This run uses the IHP SG13G2 PDK with a modified .lib file. The gates' delay, capacitance and power values were changed, so the results differ from those of the original IHP SG13G2. The other PDK files (.lef, .gds, wire RC) are unchanged.

==> src/rtl/sistema_ula_param.sv <==
// sistema_ula_param: push-button ALU with sequential binary-to-BCD conversion.
// The operator enters operand A, operand B and the opcode on `switches`,
// one button press each. The block then executes the operation, registers
// the result and flags, and converts |result| to packed BCD (double dabble,
// one bit per cycle).
//
// Ports:
//   clk          rising-edge system clock
//   reset_n      asynchronous active-low reset
//   push_button  raw (debounced) button, active-high, asynchronous to clk
//   switches     operand / opcode entry (opcode on switches[2:0])
//   a_val/b_val  latched operands
//   op_val       latched opcode
//   state        current FSM state code
//   result       registered two's-complement result, 2*WIDTH bits
//   led_zero/led_neg/led_overflow  registered flags
//   result_bcd   packed BCD magnitude of result, digit 0 in [3:0]
//   busy         high in EXEC and CONVERT
//   done         one-cycle pulse on entry to SHOW
module sistema_ula_param #(
  parameter int WIDTH  = 3,
  parameter int DIGITS = 2
) (
  input  logic                  clk,
  input  logic                  reset_n,
  input  logic                  push_button,
  input  logic [WIDTH-1:0]      switches,
  output logic [WIDTH-1:0]      a_val,
  output logic [WIDTH-1:0]      b_val,
  output logic [2:0]            op_val,
  output logic [2:0]            state,
  output logic [2*WIDTH-1:0]    result,
  output logic                  led_zero,
  output logic                  led_neg,
  output logic                  led_overflow,
  output logic [4*DIGITS-1:0]   result_bcd,
  output logic                  busy,
  output logic                  done
);

  localparam int RES_W = 2 * WIDTH;
  localparam int BCD_W = 4 * DIGITS;
  localparam int CNT_W = $clog2(RES_W);
  localparam logic [CNT_W-1:0] CNT_LAST = CNT_W'(RES_W - 1);

  localparam logic [2:0] LOAD_A  = 3'd0;
  localparam logic [2:0] LOAD_B  = 3'd1;
  localparam logic [2:0] LOAD_OP = 3'd2;
  localparam logic [2:0] EXEC    = 3'd3;
  localparam logic [2:0] CONVERT = 3'd4;
  localparam logic [2:0] SHOW    = 3'd5;

  localparam logic [2:0] OP_ADD = 3'b000;
  localparam logic [2:0] OP_SUB = 3'b001;
  localparam logic [2:0] OP_AND = 3'b010;
  localparam logic [2:0] OP_OR  = 3'b011;
  localparam logic [2:0] OP_XOR = 3'b100;
  localparam logic [2:0] OP_NOT = 3'b101;
  localparam logic [2:0] OP_MUL = 3'b110;
  localparam logic [2:0] OP_SHL = 3'b111;

  // Button synchroniser and edge detector
  logic sync1, sync2, prev;
  logic press;

  assign press = sync2 & ~prev;

  // ALU datapath (combinational, consumed in EXEC)
  logic [RES_W-1:0] a_ext, b_ext;
  logic [RES_W-1:0] alu_res, alu_mag;
  logic             alu_neg, alu_ovf;

  always_comb begin
    a_ext   = {{(RES_W-WIDTH){1'b0}}, a_val};
    b_ext   = {{(RES_W-WIDTH){1'b0}}, b_val};
    alu_res = '0;
    alu_neg = 1'b0;
    case (op_val)
      OP_ADD: alu_res = a_ext + b_ext;
      OP_SUB: begin
        alu_res = a_ext - b_ext;
        alu_neg = (a_val < b_val);
      end
      OP_AND: alu_res = a_ext & b_ext;
      OP_OR:  alu_res = a_ext | b_ext;
      OP_XOR: alu_res = a_ext ^ b_ext;
      OP_NOT: alu_res = {{(RES_W-WIDTH){1'b0}}, ~a_val};
      OP_MUL: alu_res = a_ext * b_ext;
      OP_SHL: alu_res = a_ext << b_val[1:0];
      default: alu_res = '0;
    endcase
    // Only the growing operations can exceed the operand width.
    alu_ovf = ((op_val == OP_ADD) || (op_val == OP_MUL) || (op_val == OP_SHL))
              && (|alu_res[RES_W-1:WIDTH]);
    alu_mag = alu_neg ? (-alu_res) : alu_res;
  end

  // Double-dabble shift registers
  logic [RES_W-1:0] bin_sh;
  logic [BCD_W-1:0] bcd_sh;
  logic [BCD_W-1:0] bcd_adj, bcd_next;
  logic [CNT_W-1:0] cnt;

  always_comb begin
    bcd_adj = bcd_sh;
    for (int unsigned d = 0; d < DIGITS; d++) begin
      if (bcd_sh[4*d +: 4] >= 4'd5)
        bcd_adj[4*d +: 4] = bcd_sh[4*d +: 4] + 4'd3;
    end
    bcd_next = {bcd_adj[BCD_W-2:0], bin_sh[RES_W-1]};
  end

  assign busy = (state == EXEC) || (state == CONVERT);

  always_ff @(posedge clk or negedge reset_n) begin
    if (!reset_n) begin
      sync1        <= 1'b0;
      sync2        <= 1'b0;
      prev         <= 1'b0;
      state        <= LOAD_A;
      a_val        <= '0;
      b_val        <= '0;
      op_val       <= '0;
      result       <= '0;
      led_zero     <= 1'b0;
      led_neg      <= 1'b0;
      led_overflow <= 1'b0;
      result_bcd   <= '0;
      bin_sh       <= '0;
      bcd_sh       <= '0;
      cnt          <= '0;
      done         <= 1'b0;
    end else begin
      sync1 <= push_button;
      sync2 <= sync1;
      prev  <= sync2;
      done  <= 1'b0;
      case (state)
        LOAD_A: if (press) begin
          a_val <= switches;
          state <= LOAD_B;
        end
        LOAD_B: if (press) begin
          b_val <= switches;
          state <= LOAD_OP;
        end
        LOAD_OP: if (press) begin
          op_val <= switches[2:0];
          state  <= EXEC;
        end
        EXEC: begin
          result       <= alu_res;
          led_zero     <= (alu_res == '0);
          led_neg      <= alu_neg;
          led_overflow <= alu_ovf;
          bin_sh       <= alu_mag;
          bcd_sh       <= '0;
          cnt          <= '0;
          state        <= CONVERT;
        end
        CONVERT: begin
          bcd_sh <= bcd_next;
          bin_sh <= bin_sh << 1;
          cnt    <= cnt + CNT_W'(1);
          // Publish only the final value so result_bcd never shows a partial conversion.
          if (cnt == CNT_LAST) begin
            result_bcd <= bcd_next;
            done       <= 1'b1;
            state      <= SHOW;
          end
        end
        SHOW: if (press) begin
          result       <= '0;
          led_zero     <= 1'b0;
          led_neg      <= 1'b0;
          led_overflow <= 1'b0;
          result_bcd   <= '0;
          state        <= LOAD_A;
        end
        default: state <= LOAD_A;
      endcase
    end
  end

endmodule

==> config.mk <==
export PLATFORM = ihp-sg13g2
export DESIGN_NAME = sistema_ula_param
export DESIGN_NICKNAME = d
export VERILOG_FILES = /design/src/rtl/sistema_ula_param.sv
export SDC_FILE = /design/constraint.sdc
export NUM_CORES = 1
export LEC_CHECK = 0
export ABC_AREA = 1
export ABC_CLOCK_PERIOD_IN_PS = 950
export BUFFER_PORTS_ARGS = -buffer_cell sg13g2_buf_1
export CAP_MARGIN = 20
export CORE_MARGIN = 30
export CORE_UTILIZATION = 30
export DETAILED_ROUTE_END_ITERATION = 10
export GPL_ROUTABILITY_DRIVEN = 0
export HOLD_SLACK_MARGIN = 0.06
export LIB_FILES = /design/modified/sg13g2_stdcell_typ_1p20V_25C.lib
export PLACE_DENSITY_LB_ADDON = 0.25
export REMOVE_ABC_BUFFERS = 1
export SYNTH_ARGS = -nofsm -noshare
export SYNTH_HDL_FRONTEND = slang
export SYNTH_SLANG_ARGS = --single-unit
export TNS_END_PERCENT = 20
==> constraint.sdc <==
create_clock -name clk -period 0.95 [get_ports clk]
set_input_delay 0.0475 -clock clk [delete_from_list [all_inputs] [get_ports clk]]
set_output_delay 0.0475 -clock clk [all_outputs]
set_load 0.02 [all_outputs]
==> ihp-sg13g2_excerpts/config.mk <==
# From ihp-sg13g2/config.mk (excerpt)
# A value set with ?= is a default, which the design's own settings replace.
export DONT_USE_CELLS += \
sg13g2_lgcp_1 \
sg13g2_sighold \
sg13g2_slgcp_1 \
sg13g2_dfrbp_2
export CORE_MARGIN ?= 17.5
export PLACE_DENSITY ?= 0.65
export MIN_ROUTING_LAYER    ?= Metal2
export MAX_ROUTING_LAYER    ?= Metal5
==> ihp-sg13g2_excerpts/tech.lef <==
# From ihp-sg13g2/lef/sg13g2_tech.lef (excerpt)
LAYER Metal2
  TYPE ROUTING ;
  DIRECTION VERTICAL ;
  PITCH 0.48 ;
  WIDTH 0.20 ;
END Metal2
LAYER Metal3
  TYPE ROUTING ;
  DIRECTION HORIZONTAL ;
  PITCH 0.42 ;
  WIDTH 0.20 ;
END Metal3
LAYER Metal4
  TYPE ROUTING ;
  DIRECTION VERTICAL ;
  PITCH 0.48 ;
  WIDTH 0.20 ;
END Metal4
LAYER Metal5
  TYPE ROUTING ;
  DIRECTION HORIZONTAL ;
  PITCH 0.42 ;
  WIDTH 0.20 ;
END Metal5
# From ihp-sg13g2/lef/sg13g2_stdcell.lef (excerpt)
SITE CoreSite
  CLASS CORE ;
  SIZE 0.48 BY 3.78 ;
END CoreSite
==> ihp-sg13g2_excerpts/setRC.tcl <==
# From ihp-sg13g2/setRC.tcl (excerpt)
# Resistance in kohm and capacitance in pF, per um of wire. Final timing uses extracted values instead.
set_layer_rc -layer Metal2 -resistance 2.53519E-03 -capacitance 1.69121E-04
set_layer_rc -layer Metal3 -resistance 1.54329E-03 -capacitance 1.82832E-04
set_layer_rc -layer Metal4 -resistance 6.31424E-04 -capacitance 1.66454E-04
set_layer_rc -layer Metal5 -resistance 6.84051E-04 -capacitance 8.57431E-05
set_wire_rc -signal -resistance 2.07259E-03 -capacitance 1.73072E-04
set_wire_rc -clock -resistance 2.48603E-03 -capacitance 1.44812E-04
==> ihp-sg13g2_excerpts/modified/cells.lib <==
/* modified .lib: these are not the original PDK's values */
/* An excerpt, not the whole library; the values are the modified ones that the flow read. Cells:
   for some kinds of gate, the type with the most instances after synthesis (run 1). It also covers
   part of the worst setup path after layout (run 1). Delay tables are given for some arcs of that
   path, cut to the rows and columns near its slews and loads. Further tables are examples, with
   their first few index points only. Everything else is left out. */
/* /design/modified/sg13g2_stdcell_typ_1p20V_25C.lib (modified) */
library (sg13g2_stdcell_typ_1p20V_25C) {
  delay_model : table_lookup;
  capacitive_load_unit (1,pf);
  leakage_power_unit : "1pW";
  time_unit : "1ns";
  voltage_unit : "1V";
  input_threshold_pct_fall : 50;
  input_threshold_pct_rise : 50;
  nom_voltage : 1.2;
  output_threshold_pct_fall : 50;
  output_threshold_pct_rise : 50;
  slew_lower_threshold_pct_fall : 20;
  slew_lower_threshold_pct_rise : 20;
  slew_upper_threshold_pct_fall : 80;
  slew_upper_threshold_pct_rise : 80;
  power_lut_template (POWER_7x7ds1) {
    variable_1 : input_transition_time;
    variable_2 : total_output_net_capacitance;
  }
  lu_table_template (TIMING_DELAY_7x7ds1) {
    variable_1 : input_net_transition;
    variable_2 : total_output_net_capacitance;
  }
  power_lut_template (passive_POWER_7x1ds1) {
    variable_1 : input_transition_time;
  }
  cell (sg13g2_a21o_1) {
    area : 12.7008;
    cell_leakage_power : 183.623;
    pin (X) {
      direction : "output";
      function : "((A1*A2)+B1)";
      timing () {
        related_pin : "A1";
        timing_sense : positive_unate;
        timing_type : combinational;
        cell_rise (TIMING_DELAY_7x7ds1) {
          index_1 ("0.0186, 0.0966");
          index_2 ("0.001, 0.0234");
          values ( \
            "0.0848071, 0.159033", \
            "0.122475, 0.196832" \
          );
        }
      }
    }
    pin (A1) {
      direction : "input";
      capacitance : 0.00304369;
    }
    pin (A2) {
      direction : "input";
      capacitance : 0.00314422;
    }
    pin (B1) {
      direction : "input";
      capacitance : 0.00294743;
    }
  }
  cell (sg13g2_buf_1) {
    area : 7.2576;
    cell_leakage_power : 95.9758;
    pin (X) {
      direction : "output";
      function : "A";
    }
    pin (A) {
      direction : "input";
      capacitance : 0.00201442;
    }
  }
  cell (sg13g2_buf_2) {
    area : 9.072;
    pin (X) {
      direction : "output";
      function : "A";
      timing () {
        related_pin : "A";
        timing_sense : positive_unate;
        timing_type : combinational;
        cell_rise (TIMING_DELAY_7x7ds1) {
          index_1 ("0.0186, 0.0966");
          index_2 ("0.001, 0.0468");
          values ( \
            "0.0515828, 0.116106", \
            "0.0860277, 0.151545" \
          );
        }
      }
    }
    pin (A) {
      direction : "input";
      capacitance : 0.00233114;
    }
  }
  cell (sg13g2_buf_4) {
    area : 14.5152;
    pin (X) {
      direction : "output";
      function : "A";
      timing () {
        related_pin : "A";
        timing_sense : positive_unate;
        timing_type : combinational;
        cell_rise (TIMING_DELAY_7x7ds1) {
          index_1 ("0.0186, 0.0966");
          index_2 ("0.001, 0.0936, 0.156");
          values ( \
            "0.0651937, 0.134754, 0.175254", \
            "0.103557, 0.174206, 0.214495" \
          );
        }
      }
    }
    pin (A) {
      direction : "input";
      capacitance : 0.00329491;
    }
  }
  cell (sg13g2_dfrbpq_1) {
    area : 48.9888;
    cell_leakage_power : 612.619;
    pin (Q) {
      direction : "output";
      function : "IQ";
      timing () {
        related_pin : "CLK";
        timing_sense : non_unate;
        timing_type : rising_edge;
        cell_fall (TIMING_DELAY_7x7ds1) {
          index_1 ("0.0186, 0.0966");
          index_2 ("0.001, 0.0234");
          values ( \
            "0.132685, 0.179841", \
            "0.165029, 0.212294" \
          );
        }
      }
    }
    pin (CLK) {
      direction : "input";
      capacitance : 0.00265889;
      internal_power () {
        rise_power (passive_POWER_7x1ds1) {
          index_1 ("0.0186, 0.0966");
          values ( \
            "0.00916884, 0.00884821" \
          );
        }
      }
    }
    pin (D) {
      direction : "input";
      capacitance : 0.00136284;
    }
    pin (RESET_B) {
      direction : "input";
      capacitance : 0.00488319;
    }
    ff (IQ,IQN) {
      clear : "RESET_B'";
      clocked_on : "CLK";
      next_state : "D";
    }
  }
  cell (sg13g2_inv_1) {
    area : 5.4432;
    cell_leakage_power : 64.2633;
    pin (Y) {
      direction : "output";
      function : "!(A)";
      timing () {
        related_pin : "A";
        timing_sense : negative_unate;
        timing_type : combinational;
        cell_rise (TIMING_DELAY_7x7ds1) {
          index_1 ("0.0186, 0.0966, 0.174");
          index_2 ("0.001, 0.0234, 0.039");
          values ( \
            "0.0146009, 0.0602768, 0.0909773", \
            "0.0282817, 0.0904391, 0.122363", \
            "0.0351161, 0.114331, 0.149978" \
          );
        }
      }
    }
    pin (A) {
      direction : "input";
      capacitance : 0.00321154;
    }
  }
  cell (sg13g2_nand2_1) {
    area : 7.2576;
    cell_leakage_power : 61.7467;
    pin (Y) {
      direction : "output";
      function : "!(A*B)";
      internal_power () {
        related_pin : "B";
        rise_power (POWER_7x7ds1) {
          index_1 ("0.0186, 0.0966, 0.174");
          index_2 ("0.001, 0.0234, 0.039");
          values ( \
            "0.00140025, 0.00150616, 0.00148844", \
            "0.00129074, 0.00140844, 0.00141217", \
            "0.00137425, 0.00136417, 0.00139081" \
          );
        }
      }
    }
    pin (A) {
      direction : "input";
      capacitance : 0.00236646;
    }
    pin (B) {
      direction : "input";
      capacitance : 0.00244206;
    }
  }
  cell (sg13g2_nand2_2) {
    area : 10.8864;
    pin (Y) {
      direction : "output";
      function : "!(A*B)";
      timing () {
        related_pin : "A";
        timing_sense : negative_unate;
        timing_type : combinational;
        cell_rise (TIMING_DELAY_7x7ds1) {
          index_1 ("0.0186, 0.0966");
          index_2 ("0.001, 0.0468");
          values ( \
            "0.0126758, 0.0537497", \
            "0.0241626, 0.0801982" \
          );
        }
      }
    }
    pin (A) {
      direction : "input";
      capacitance : 0.00458513;
    }
    pin (B) {
      direction : "input";
      capacitance : 0.00468477;
    }
  }
  cell (sg13g2_nand3_1) {
    area : 9.072;
    pin (Y) {
      direction : "output";
      function : "!(A*B*C)";
      timing () {
        related_pin : "B";
        timing_sense : negative_unate;
        timing_type : combinational;
        cell_fall (TIMING_DELAY_7x7ds1) {
          index_1 ("0.0186, 0.0966");
          index_2 ("0.001, 0.0234");
          values ( \
            "0.0330552, 0.116959", \
            "0.0491666, 0.1383" \
          );
        }
      }
    }
    pin (A) {
      direction : "input";
      capacitance : 0.00236141;
    }
    pin (B) {
      direction : "input";
      capacitance : 0.00246778;
    }
    pin (C) {
      direction : "input";
      capacitance : 0.00244292;
    }
  }
  cell (sg13g2_nor2_1) {
    area : 7.2576;
    cell_leakage_power : 115.264;
    pin (Y) {
      direction : "output";
      function : "!(A+B)";
      timing () {
        related_pin : "A";
        timing_sense : negative_unate;
        timing_type : combinational;
        cell_rise (TIMING_DELAY_7x7ds1) {
          index_1 ("0.0186, 0.0966, 0.174");
          index_2 ("0.001, 0.0234, 0.039");
          values ( \
            "0.039431, 0.162542, 0.246934", \
            "0.061674, 0.191798, 0.276474", \
            "0.0737599, 0.217324, 0.30308" \
          );
        }
      }
    }
    pin (A) {
      direction : "input";
      capacitance : 0.00331434;
    }
    pin (B) {
      direction : "input";
      capacitance : 0.00318178;
    }
  }
  cell (sg13g2_o21ai_1) {
    area : 9.072;
    cell_leakage_power : 186.161;
    pin (Y) {
      direction : "output";
      function : "!((A1+A2)*B1)";
      timing () {
        related_pin : "A1";
        timing_sense : negative_unate;
        timing_type : combinational;
        cell_rise (TIMING_DELAY_7x7ds1) {
          index_1 ("0.0186, 0.0966");
          index_2 ("0.001, 0.0234, 0.039");
          values ( \
            "0.0701836, 0.234808, 0.347533", \
            "0.100116, 0.268834, 0.381856" \
          );
        }
      }
      internal_power () {
        related_pin : "B1";
        rise_power (POWER_7x7ds1) {
          index_1 ("0.0186, 0.0966");
          index_2 ("0.001, 0.0234");
          values ( \
            "0.0012083, 0.00157471", \
            "0.00109887, 0.00140631" \
          );
        }
      }
    }
    pin (A1) {
      direction : "input";
      capacitance : 0.00333783;
    }
    pin (A2) {
      direction : "input";
      capacitance : 0.00330719;
    }
    pin (B1) {
      direction : "input";
      capacitance : 0.00317753;
    }
  }
  cell (sg13g2_xnor2_1) {
    area : 14.5152;
    cell_leakage_power : 280.464;
    pin (Y) {
      direction : "output";
      function : "!(A^B)";
      timing () {
        related_pin : "A";
        timing_sense : non_unate;
        timing_type : combinational;
        cell_rise (TIMING_DELAY_7x7ds1) {
          index_1 ("0.0186, 0.0966");
          index_2 ("0.001, 0.0234");
          values ( \
            "0.0446048, 0.15286", \
            "0.067189, 0.179238" \
          );
        }
      }
    }
    pin (A) {
      direction : "input";
      capacitance : 0.00477852;
    }
    pin (B) {
      direction : "input";
      capacitance : 0.00432506;
    }
  }
}
Results with the modified .lib:
**Word level (Yosys, flattened, before mapping)**

Index checks and enable logic that the tools add are counted.
Widths: inputs -> output; s select.

- Register bits after elaboration: 50
- Output and inout bits: 31
- Logic and storage cells: 93

- Mux-type cells: 25
- Add/subtract/negate cells: 6
- Eq/ne operators: 18
- Reductions and logical operators: 17
- Bitwise logic cells: 6
- Shifts and indexed selects: 1
- Order comparisons: 3
- $mul: 1

Operators with widths:

| operator | number |
|---|---|
| $pmux 6 s8 | 1 |
| $pmux 8 s2 | 2 |
| $pmux 6 s2 | 2 |
| $eq 3x3->1 const B | 7 |
| $mux 3 | 6 |
| $pmux 3 s6 | 1 |
| $mux 8 | 2 |
| $eq 3x2->1 const B | 4 |
| $mux 6 | 2 |
| $ge 4x3->1 const B | 2 |
| $ne 2x2->1 const B | 4 |
| $reduce_and 2->1 | 4 |
| $eq 3x1->1 const B | 2 |
| $logic_not 3->1 | 2 |
| $logic_not 6->1 | 1 |
| $mul 3x3->6 | 1 |
| $neg 6->6 | 1 |
| $pmux 1 s2 | 3 |
| $pmux 3 s2 | 1 |
| $reduce_bool 2->1 | 3 |
| $shl 3x2->6 | 1 |
| $reduce_and 5->1 | 1 |
| $add 3x3->4 | 1 |
| $add 4x2->4 const B | 1 |
| 17 further kinds | 22 |

**Longest topological paths before layout**

Gate-level depths: netlist (run 1).

- Depth after elaboration: 5
- Mapped depth: 16
- Gate-level depth less buffers: 16

**Worst setup path after synthesis (run 1)**

OpenSTA, ideal clock, no wires.

- Path type: register to register
- From: reg b_val[1]
- To: reg led_overflow
- Cell stages (with the launch flop): 14
- Setup slack: 0.143 ns
- Setup time: 0.099 ns
- Required time: 0.851 ns
- Data arrival time: 0.708 ns
- Clock period less this slack: 0.807 ns
- Path through: dfrbpq_1 -> nand2_2 -> inv_2 -> nand2_2 -> nand3_1 -> nand3_1 -> inv_1 -> nand3_1 -> nand3_1 -> nand3b_1 -> inv_1 -> nand3_1 -> nand2b_1 -> nand2_2

- Cells in the longest elaborated chain, start to end: 5
- Elaborated cells on any way between the ends: 8
- Classes of those cells: 2 x add/sub; 1 x mul; 1 x shift; 2 x mux; 2 x reduce/logical

Ends and longest elaborated chain:

| item | line | RTL |
|---|---|---|
| start, declared | 29 | `output logic [WIDTH-1:0] b_val,` |
| start signal, assigned | 144 | `b_val <= switches;` |
| $mul 3x3->6, or another cell as far along | 88 | `OP_MUL: alu_res = a_ext * b_ext;` |
| $pmux 6 s8 * | 78 | `case (op_val)` |
| $reduce_or 3->1 * | 94 | `&& (\|alu_res[RES_W-1:WIDTH]);` |
| $logic_and 1x1->1 * | 94 |  |
| $pmux 1 s2 * | 138 | `case (state)` |
| end signal, assigned | 155 | `led_overflow <= alu_ovf;` |
| end, declared | 35 | `output logic led_overflow,` |

Every way passes the cells marked *; elsewhere a longest branch is shown, timed or not.
A chain may end at the register's enable or synchronous reset.

**Worst setup path in the final report (run 1)**

- From: reg state[1]
- To: out busy

- Cells in the longest elaborated chain, start to end: 2
- Elaborated cells on any way between the ends: 3
- Classes of those cells: 2 x eq/ne; 1 x reduce/logical

Ends and longest elaborated chain:

| item | line | RTL |
|---|---|---|
| start, declared | 31 | `output logic [2:0] state,` |
| start signal, assigned | 120 | `state <= LOAD_A;` |
| start signal, assigned | 141 | `state <= LOAD_B;` |
| start signal, assigned | 145 | `state <= LOAD_OP;` |
| $eq 3x2->1 or $eq 3x3->1 (tied branches) | 113 | `assign busy = (state == EXEC) \|\| (state == CONVERT);` |
| $logic_or 1x1->1 * | 113 |  |
| end, declared | 37 | `output logic busy,` |

Marks and branches as above.

**The excerpt's cells in the synthesized netlist (run 1)**

Cells by type:

| library cell | number | area (µm²) |
|---|---|---|
| nand2_1 | 141 | 1,023.3 |
| inv_1 | 66 | 359.3 |
| dfrbpq_1 | 50 | 2,449.4 |
| nand3_1 | 48 | 435.5 |
| o21ai_1 | 45 | 408.2 |
| nor2_1 | 8 | 58.1 |
| xnor2_1 | 6 | 87.1 |
| buf_1 | 4 | 29.0 |
| nand2_2 | 3 | 32.7 |
| a21o_1 | 2 | 25.4 |
| buf_2 | 2 | 18.1 |
| other types (7) | 24 | 272.2 |
| all cells | 399 | 5,198.3 |

**Worst setup path after layout (run 1), arc by arc**

Loads are pin plus wire capacitance. Wire resistance can move a delay away from a plain table lookup.

- Path type: register to output
- Clock arrival at the launching flip-flop: 0.2038 ns

Arcs:

| library cell | arc | edges | input wire delay (ns) | input transition (ns) | fanout | output load (pF) | arc delay (ns) | output arrival (ns) |
|---|---|---|---|---|---|---|---|---|
| dfrbpq_1 | CLK->Q | rise->fall | 0.0000 | 0.0452 | 6 | 0.0209 | 0.1855 | 0.3894 |
| inv_1 | A->Y | fall->rise | 0.0002 | 0.0617 | 6 | 0.0231 | 0.0761 | 0.4656 |
| nand3_1 | B->Y | rise->fall | 0.0002 | 0.0735 | 2 | 0.0140 | 0.0950 | 0.5608 |
| nand2_2 | A->Y | fall->rise | 0.0002 | 0.0849 | 5 | 0.0258 | 0.0513 | 0.6123 |
| buf_4 | A->X | rise->rise | 0.0004 | 0.0450 | 7 | 0.0346 | 0.1034 | 0.7160 |
| buf_2 | A->X | rise->rise | 0.0006 | 0.0461 | 1 | 0.0261 | 0.0990 | 0.8156 |

- Data arrival time: 0.8162 ns
- Required time: 0.9025 ns
- Setup slack: 0.0864 ns

Results with the modified .lib:
==> results.md, run 1 <==
* Worst slew pin tran at 207.1 ps
* Distinct cells, synth at 18
* Final core utilization at 34.41%
* Flop-to-flop setup slack at 100 ps
* Arr. time, crit path at 820 ps
* Max-fanout violation count at 0
* Critical path launch point type: register
* Clock share of power at 12.2%
* Hold EP: sync2$_DFF_PN0_
* P_sw at 2.574 mW
* Commonest non-fill, non-tap cells in the layout: nand2_1, inv_1, buf_1
* Setup-failing EPs final at 0
* Post-synth top area cell: dfrbpq_1
* Worst clock skew at 4.572 ps
* Hold path cells at 0
* Max Cap Viol at 0
* Post-DP Area at 5536 um2
* Routed Antenna Nets at 0
* Die X at 191.6 um
* Metal4 GRT Util at 0%
* CTS sink count at 50
* Well Taps at 0
* FP Rows at 34
* Overflow left after global routing at 0
* Area grow syn2layout at 11.48%
* Post-Layout Cell Count at 468
* Fillers at 1156
* Sw Share at 37.86%
* Global-route wire length before repair at 16220 um
* Final Max Slew Viols at 0
* DR vias at 2608
* Worst-case clock buffer depth at 2
* Fin nets at 470
* Share of cells above drive strength 1 at 6.410%
* Wirelength, routed at 10160 um
* I/O pin total at 37
* Comb power frac at 38.1%
* Core ar. at 16840 um2
* DRT Pass-1 Iters at 4
* Achievable frequency at 1158 MHz
* Post-Syn Area at 5198 um2
* R2R depth at 11
* Worst skew pair latency at 210 ps
* Initial antenna violation count at 0
* Final HPWL DP at 8201 um
* Final-report hold violation count at 0
* Crit path kind: reg -> out
* Synth Area per Inst at 13.03 um2
* Full die area at 36720 um2
* Flop pwr share at 49.7%
* Slew margin rel. at 91.74%
* Fin crit period at 863.7 ps
* Busiest grt layer: Metal2
* Metal3 usage at 6.219%
* Static Leak at 573.3 nW
* Worst min-delay path class: reg -> reg
* Final instance area at 5795 um2
* Avg Vias per Cell at 5.573
* WL/cell at 21.70 um
* CP Max Fanout at 7
* Die Y at 191.6 um
* Clk pin slew, worst setup/hold paths at 50 ps
* Status: complete, no violations
* Post-synthesis sequential area ratio at 47.12%
* GRT Metal2 Usage at 9.435%
* #FFs+latches synth at 50
* Yosys warnings at 1
* Mapped Cells at 399
* Worst flop-to-flop path endpoint: bin_sh[2]$_DFFE_PN0P_
* # placed instances at 449
* Critical path required time at 900 ps
* Total Power at 6.797 mW
* Global Route Usage Sum at 3.829%
* Hold path startpoint: sync1$_DFF_PN0_
* Initial Utilization at 30.87%
* DR DRC count at 0
* Vias in the first global route at 2674
* Power density over the cells at 1173 nW/um2
* Synth top area share at 47.12%
* Largest net degree at the start of global routing at 9
* Port buffer count at 36
* Area contributors post-synth: dfrbpq_1, nand2_1, nand3_1
* R2r startpoint: op_val[2]$_DFFE_PN0P_
* Starting DRT DRC Count at 98
* TritonCTS clock tree: done
* Worst setup EP type: output pin
* H-tree Lvls at 3
* Period utilization at 90.91%
* CTS buffer count at 9
* Post-CTS setup buffer count at 0
* # diodes at 0
* Root buf cell: buf_4
* Max IR drop VDD at 12.08 mV
* Pint at 4.223 mW
* Commonest non-fill, non-tap cell in the layout: nand2_1
[power by group through the flow]
stage	logic [mW]	registers, mW	clock network, mW
final	2.59	3.38	0.829
after global routing	3.02	3.44	0.951
after global placement	2.60	3.37	0
after detailed placement	2.59	3.39	0
after floorplan	1.50	3.53	0
after CTS	2.62	3.36	0.871
[flip-flops by register name (all words and copies together) (netlist names)]
register and cells:
bin_sh 6, result 6, sync1 1, prev 1, b_val 3, led_zero 1, op_val 3, led_neg 1
done 1, result_bcd 8, state 3, led_overflow 1, a_val 3, bcd_sh 8, cnt 3, sync2 1
[timing repair]
| action | 4_1_cts | 5_1_grt |
|---|---|---|
| hold endpoints to repair | 10 | 0 |
| hold buffers | 4 | 0 |
| endpoints found under the setup margin | 1 | 6 |
| gates resized for setup | 2 | 11 |
| pin swaps | 0 | 0 |
[cells in the mapped netlist]
library cell and count:
a21o_1 2, buf_1 4, buf_2 2, buf_8 2, dfrbpq_1 50, inv_1 66
inv_2 2, nand2_1 141, nand2_2 3, nand2b_1 9, nand2b_2 1, nand3_1 48
nand3b_1 1, nand4_1 8, nor2_1 8, o21ai_1 45, xnor2_1 6, xor2_1 1
[cell type report]
cell class	count	area, um2	share of cell area, %
clock buffers	9	130.6	2.254
clock inverters	6	32.66	0.5636
inverters	68	373.8	6.450
multi-input cells	273	2288	39.48
flip-flops and latches	50	2464	42.52
repair buffers	62	506.2	8.735
[cell families (layout without fill, tap and decap cells)]
kind of cell / Yosys count / in the layout / share of synthesized area [%]
compound gates: 47 / 47 / 8.342
xor+xnor: 7 / 7 / 1.955
simple gates: 219 / 219 / 33.58
flops: 50 / 50 / 47.12
buf+inv: 76 / 145 / 9.005
[stage by stage]
| step | setup TNS, ps | worst slack (ps) | hold slack (ps) |
|---|---|---|---|
| after floorplan | 0 | 143.2 | 75.22 |
| after CTS | 0 | 11.16 | 169.7 |
| final | 0 | 86.35 | 168.5 |
| after detailed placement | 0 | 71.82 | 122.1 |
| after global placement | 0 | 73.98 | 124.3 |
| after global routing | -2.270 | -2.270 | 173.9 |
[metal layers]
| metal | share of wire [%] | up-vias | wire length, um |
|---|---|---|---|
| Metal1 | - | 1430 | - |
| Metal2 | 52 | 1132 | 5326 |
| Metal3 | 46 | 46 | 4630 |
| Metal4 | 2.0 | 0 | 199 |
| Metal5 | 0 | - | 0 |
[how the worst max path moves through the flow]
stage / startpoint / to / slack (ps) / depth (start not counted)
6_report: state[1]$_DFFE_PN0P_ / busy / 90 / 5
5_1_grt: state[1]$_DFFE_PN0P_ / busy / -2 / 5
4_1_cts: state[1]$_DFFE_PN0P_ / busy / 10 / 5
3_5_place_dp: a_val[0]$_DFFE_PN0P_ / led_zero$_DFFE_PN0P_ / 70 / 10
3_3_place_gp: op_val[0]$_DFFE_PN0P_ / led_zero$_DFFE_PN0P_ / 70 / 9
2_1_floorplan: b_val[1]$_DFFE_PN0P_ / led_overflow$_DFFE_PN0P_ / 140 / 13
[worst max-delay path, stage by stage (launching register included)]
cell,delay (ps)
dfrbpq_1,190
inv_1,80
nand3_1,100
nand2_2,50
buf_4,100
buf_2,100
(Power assumes the default switching activity.)
==> run 2: changes to the inputs <==
CORE_UTILIZATION = 25   (was 30)
SETUP_SLACK_MARGIN = 0.5   (was not set)
SLEW_MARGIN = 10   (was not set)
Results with the modified .lib:
==> results.md, run 2 (synthesized netlist as in run 1, its figures left out) <==
* Area grow syn2layout at 26.21%
* Port buffer count at 36
* I/O pin total at 37
* Worst Hold Slack at 70.46 ps
* R2R depth at 13
* Die X at 204.2 um
* Vias in the first global route at 2822
* Largest delay contributor family on the critical path: simple AND/OR/NAND/NOR gates
* CTS buffer count at 9
* Critical path launch point type: register
* Clk pin slew, worst setup/hold paths at 30 ps
* DR DRC count at 0
* Commonest non-fill, non-tap cells in the layout: nand2_1, buf_1, inv_1
* Final HPWL DP at 8336 um
* Root buf cell: buf_8
* # diodes at 0
* Post-Layout Cell Count at 514
* Pint at 5.096 mW
* Arr. time, crit path at 870 ps
* Period utilization at 85.27%
* Critical path required time at 1010 ps
* Metal2 Routed Length at 6538 um
* Crit path from: b_val[1]$_DFFE_PN0P_
* CP Max Fanout at 6
* Well Taps at 0
* CTS sink count at 50
* Total Power at 8.032 mW
* Leading registers by flop count: bcd_sh: 8 flops, result_bcd: 8 flops
* Setup-failing EPs final at 0
* Clock share of power at 15.3%
* # placed instances at 449
* Power density over the cells at 1224 nW/um2
* Worst setup EP type: register
* Final instance area at 6561 um2
* Metal3 WL at 4368 um
* Flop-to-flop setup slack at 140 ps
* Final-report hold violation count at 0
* Core ar. at 20620 um2
* Setup total negative slack at 0 ps
* Fin crit period at 810.1 ps
* Metal4 wire length at 188 um
* Die Y at 204.2 um
* Worst clock skew at 1.981 ps
* Routed Antenna Nets at 0
* Overflow left after global routing at 0
* Max-fanout violation count at 0
* Initial antenna violation count at 0
* Max IR drop VDD at 8.094 mV
* Worst flop-to-flop path endpoint: led_zero$_DFFE_PN0P_
* R2r startpoint: b_val[1]$_DFFE_PN0P_
* Worst-case clock buffer depth at 2
* Worst slew pin tran at 204.1 ps
* Hold path startpoint: switches[0]
* Status: complete, no violations
* Wirelength, routed at 11100 um
* Flop pwr share at 42.3%
* Critical path's most frequent cell: nand2_1
* H-tree Lvls at 3
* Worst skew pair latency at 160 ps
* Avg Vias per Cell at 5.375
* Final Max Slew Viols at 0
* Crit path kind: reg -> reg
* Max Cap Viol at 0
* P_sw at 2.936 mW
* Fin nets at 516
* Worst min-delay path class: in -> reg
* Achievable frequency at 1234 MHz
* Commonest non-fill, non-tap cell in the layout: nand2_1
* Hold EP: op_val[0]$_DFFE_PN0P_
* TritonCTS clock tree: done
* Largest net degree at the start of global routing at 9
* FP Rows at 38
* Slew margin rel. at 91.86%
* Initial Utilization at 25.22%
* Post-DP Area at 5550 um2
* Hold path cells at 3
* Sw Share at 36.55%
* CP max stage delay at 180 ps
* Worst path buffer plus inverter count at 3
* DR vias at 2763
* Share of cells above drive strength 1 at 20.62%
* Global Route Usage Sum at 3.566%
* Static Leak at 731.0 nW
* WL/cell at 21.59 um
* CP max stage cell: dfrbpq_2
* Fillers at 1438
* RSZ-0062 raised after global routing: true
* Crit path cell chain: buf_1 > nand2_1 > xnor2_1 > nand2b_2 > buf_1 > nand2_1 > nand2_1 > nand2_2 > nand2_2 > nand2_2 > inv_2 > nand3_1 > nand2_1
* DRT Pass-1 Iters at 4
* Comb power frac at 42.4%
* Starting DRT DRC Count at 108
* Full die area at 41700 um2
* Global-route wire length before repair at 17260 um
[run 2: layout make-up]
class | instances | area [um2] | area share, %
flip-flops and latches | 50 | 2473 | 37.69
clock buffers | 9 | 212.3 | 3.236
inverters | 68 | 415.5 | 6.333
repair buffers | 108 | 1012 | 15.43
multi-input cells | 273 | 2415 | 36.81
clock inverters | 6 | 32.66 | 0.4978
[run 2: metal layers]
| metal | track usage, % | share of wire (%) | up-vias |
|---|---|---|---|
| Metal3 | 5.250 | 39 | 45 |
| Metal4 | 0 | 1.7 | 0 |
| Metal1 | - | - | 1530 |
| Metal2 | 9.482 | 59 | 1188 |
| Metal5 | 0 | 0 | - |
[run 2: worst reg2reg max path, stage delays in order, from the launching register on]
cell	delay [ps]
dfrbpq_2	180
buf_1	60
nand2_1	30
xnor2_1	90
nand2b_2	80
buf_1	60
nand2_1	30
nand2_1	30
nand2_2	30
nand2_2	20
nand2_2	30
inv_2	20
nand3_1	40
nand2_1	20
[run 2: metrics by stage]
| stage | utilization (%) | setup slack [ps] |
|---|---|---|
| 2_1_floorplan | - | 143.2 |
| 3_3_place_gp | 26.92 | 76.18 |
| 3_5_place_dp | 26.92 | 76.61 |
| 4_1_cts | 30.26 | 146.7 |
| 5_1_grt | 31.83 | 53.39 |
| 6_report | 31.83 | 139.9 |
[run 2: worst max-delay path by stage]
stage / slack (ps) / endpoint / cells past startpoint
final: 140 / led_zero$_DFFE_PN0P_ / 13
after global routing: 50 / led_overflow$_DFFE_PN0P_ / 13
after CTS: 150 / led_overflow$_DFFE_PN0P_ / 13
after detailed placement: 80 / bin_sh[1]$_DFFE_PN0P_ / 11
after global placement: 80 / led_zero$_DFFE_PN0P_ / 10
after floorplan: 140 / led_overflow$_DFFE_PN0P_ / 13
[run 2: power by group through the flow]
stage | logic (mW) | registers (mW) | clock network, mW
floorplan | 1.50 | 3.53 | 0
global placement | 2.61 | 3.40 | 0
detailed placement | 2.60 | 3.41 | 0
CTS | 3.04 | 3.39 | 1.26
global route | 3.84 | 3.46 | 1.34
finish | 3.41 | 3.40 | 1.23
[run 2: repair_timing]
action | CTS | global route
resized for setup | 56 | 42
pin swaps | 18 | 16
endpoints found under the hold margin | 1 | 0
setup buffers | 32 | 17
endpoints found under the setup margin | 100 | 108
hold buffers | 1 | 0
==> run 3: changes to the inputs <==
RECOVER_POWER = 25   (was not set)
SETUP_SLACK_MARGIN = 0.4   (was 0.5)
SKIP_CTS_REPAIR_TIMING = 1   (was not set)
Results with the modified .lib:
==> results.md, run 3 (synthesized netlist as in run 1, its figures left out) <==
* Root buf cell: buf_8
* Starting DRT DRC Count at 162
* Initial Utilization at 25.22%
* Max IR drop VDD at 11.80 mV
* Avg Vias per Cell at 5.457
* Largest delay contributor family on the critical path: buffers and inverters
* Leading registers by flop count: bcd_sh: 8 flops, result_bcd: 8 flops
* CTS sink count at 50
* Worst setup EP type: output pin
* Achievable frequency at 1207 MHz
* Fin nets at 512
* Final HPWL DP at 8336 um
* TritonCTS clock tree: done
* Vias in the first global route at 2699
* CP max stage delay at 180 ps
* Flop-to-flop setup slack at 130 ps
* # diodes at 0
* CP max stage cell: dfrbpq_2
* Period utilization at 87.23%
* Status: complete, no violations
* Initial antenna violation count at 0
* Worst path buffer plus inverter count at 3
* Post-DP Area at 5550 um2
* Final core utilization at 30.67%
* Die X at 204.2 um
* Full die area at 41700 um2
* Worst skew pair latency at 160 ps
* DR DRC count at 0
* Slew margin rel. at 91.81%
* Final Max Slew Viols at 0
* Worst slew pin tran at 205.3 ps
* Power density over the cells at 1227 nW/um2
* Setup-failing EPs final at 0
* Global Route Usage Sum at 3.451%
* Crit path cell chain: buf_1 > nand3_1 > nand2_2 > buf_4 > buf_2
* Core ar. at 20620 um2
* Routed Antenna Nets at 0
* DR vias at 2783
* Final instance area at 6323 um2
* Largest net degree at the start of global routing at 9
* WL/cell at 21.50 um
* Port buffer count at 36
* CTS buffer count at 9
* Area grow syn2layout at 21.64%
* Max-fanout violation count at 0
* Global-route wire length before repair at 16620 um
* H-tree Lvls at 3
* Die Y at 204.2 um
* Critical path launch point type: register
* Commonest non-fill, non-tap cells in the layout: nand2_1, buf_1, inv_1
* Well Taps at 0
* Overflow left after global routing at 0
* Worst-case clock buffer depth at 2
* CP Max Fanout at 8
* Static Leak at 736.6 nW
* Worst min-delay path class: in -> reg
* Commonest non-fill, non-tap cell in the layout: nand2_1
* Wirelength, routed at 10960 um
* Critical path required time at 900 ps
* Fin crit period at 828.7 ps
* Share of cells above drive strength 1 at 15.10%
* I/O pin total at 37
* FP Rows at 38
* Worst clock skew at 1.656 ps
* DRT Pass-1 Iters at 4
* RSZ-0062 raised after global routing: true
* Crit path kind: reg -> out
* Final-report hold violation count at 0
* Clk pin slew, worst setup/hold paths at 30 ps
* Max Cap Viol at 0
* Arr. time, crit path at 780 ps
run 3: path summary, 6_finish.rpt:
path / from / end / depth (start not counted)
max: state[0]$_DFFE_PN0P_ / busy / 5
min: switches[0] / op_val[0]$_DFFE_PN0P_ / 3
max reg2reg: op_val[0]$_DFFE_PN0P_ / led_zero$_DFFE_PN0P_ / 11
min reg2reg: sync1$_DFF_PN0_ / sync2$_DFF_PN0_ / 0
max in group asynchronous: reset_n / op_val[1]$_DFFE_PN0P_ / 3
min in group asynchronous: reset_n / result_bcd[5]$_DFFE_PN0P_ / 1
run 3: power breakdown:
| group | switching, mW | internal, mW |
|---|---|---|
| combinational | 2.02 | 1.13 |
| clock | 0.517 | 0.698 |
| sequential | 0.330 | 3.06 |
| total | 2.87 | 4.90 |
run 3: final cells by class:
class / instances / area (um2)
Fill cell: 1456 / 14290
Sequential cell: 50 / 2471
Multi-Input combinational cell: 273 / 2371
Timing Repair Buffer: 104 / 836.4
Inverter: 68 / 399.2
Clock buffer: 9 / 212.3
Clock inverter: 6 / 32.66
run 3: metal layers:
metal | part of all wire (%) | vias to the layer above | track usage [%] | wire length (um)
Metal1 | - | 1515 | - | -
Metal2 | 58 | 1231 | 9.103 | 6381
Metal3 | 40 | 37 | 5.135 | 4399
Metal4 | 1.7 | 0 | 0 | 183
Metal5 | 0 | - | 0 | 0
run 3: metrics by stage:
stage | setup slack (ps) | hold slack [ps] | total power, mW | std cells | TNS, ps
after floorplan | 143.2 | 75.22 | 5.037 | 391 | 0
after global placement | 76.18 | 126.7 | 6.012 | 449 | 0
after detailed placement | 76.61 | 127.1 | 6.003 | 449 | 0
after CTS | -18.69 | -48.06 | 7.261 | 464 | -18.69
after global routing | 43.09 | 82.33 | 8.367 | 510 | 0
final | 121.3 | 71.79 | 7.762 | 510 | 0
run 3: worst min-delay path: cells and delay by family:
family | cells | cell delay, ps
AO/OA/AOI/OAI | 1 | 60
buffers and inverters | 2 | 90
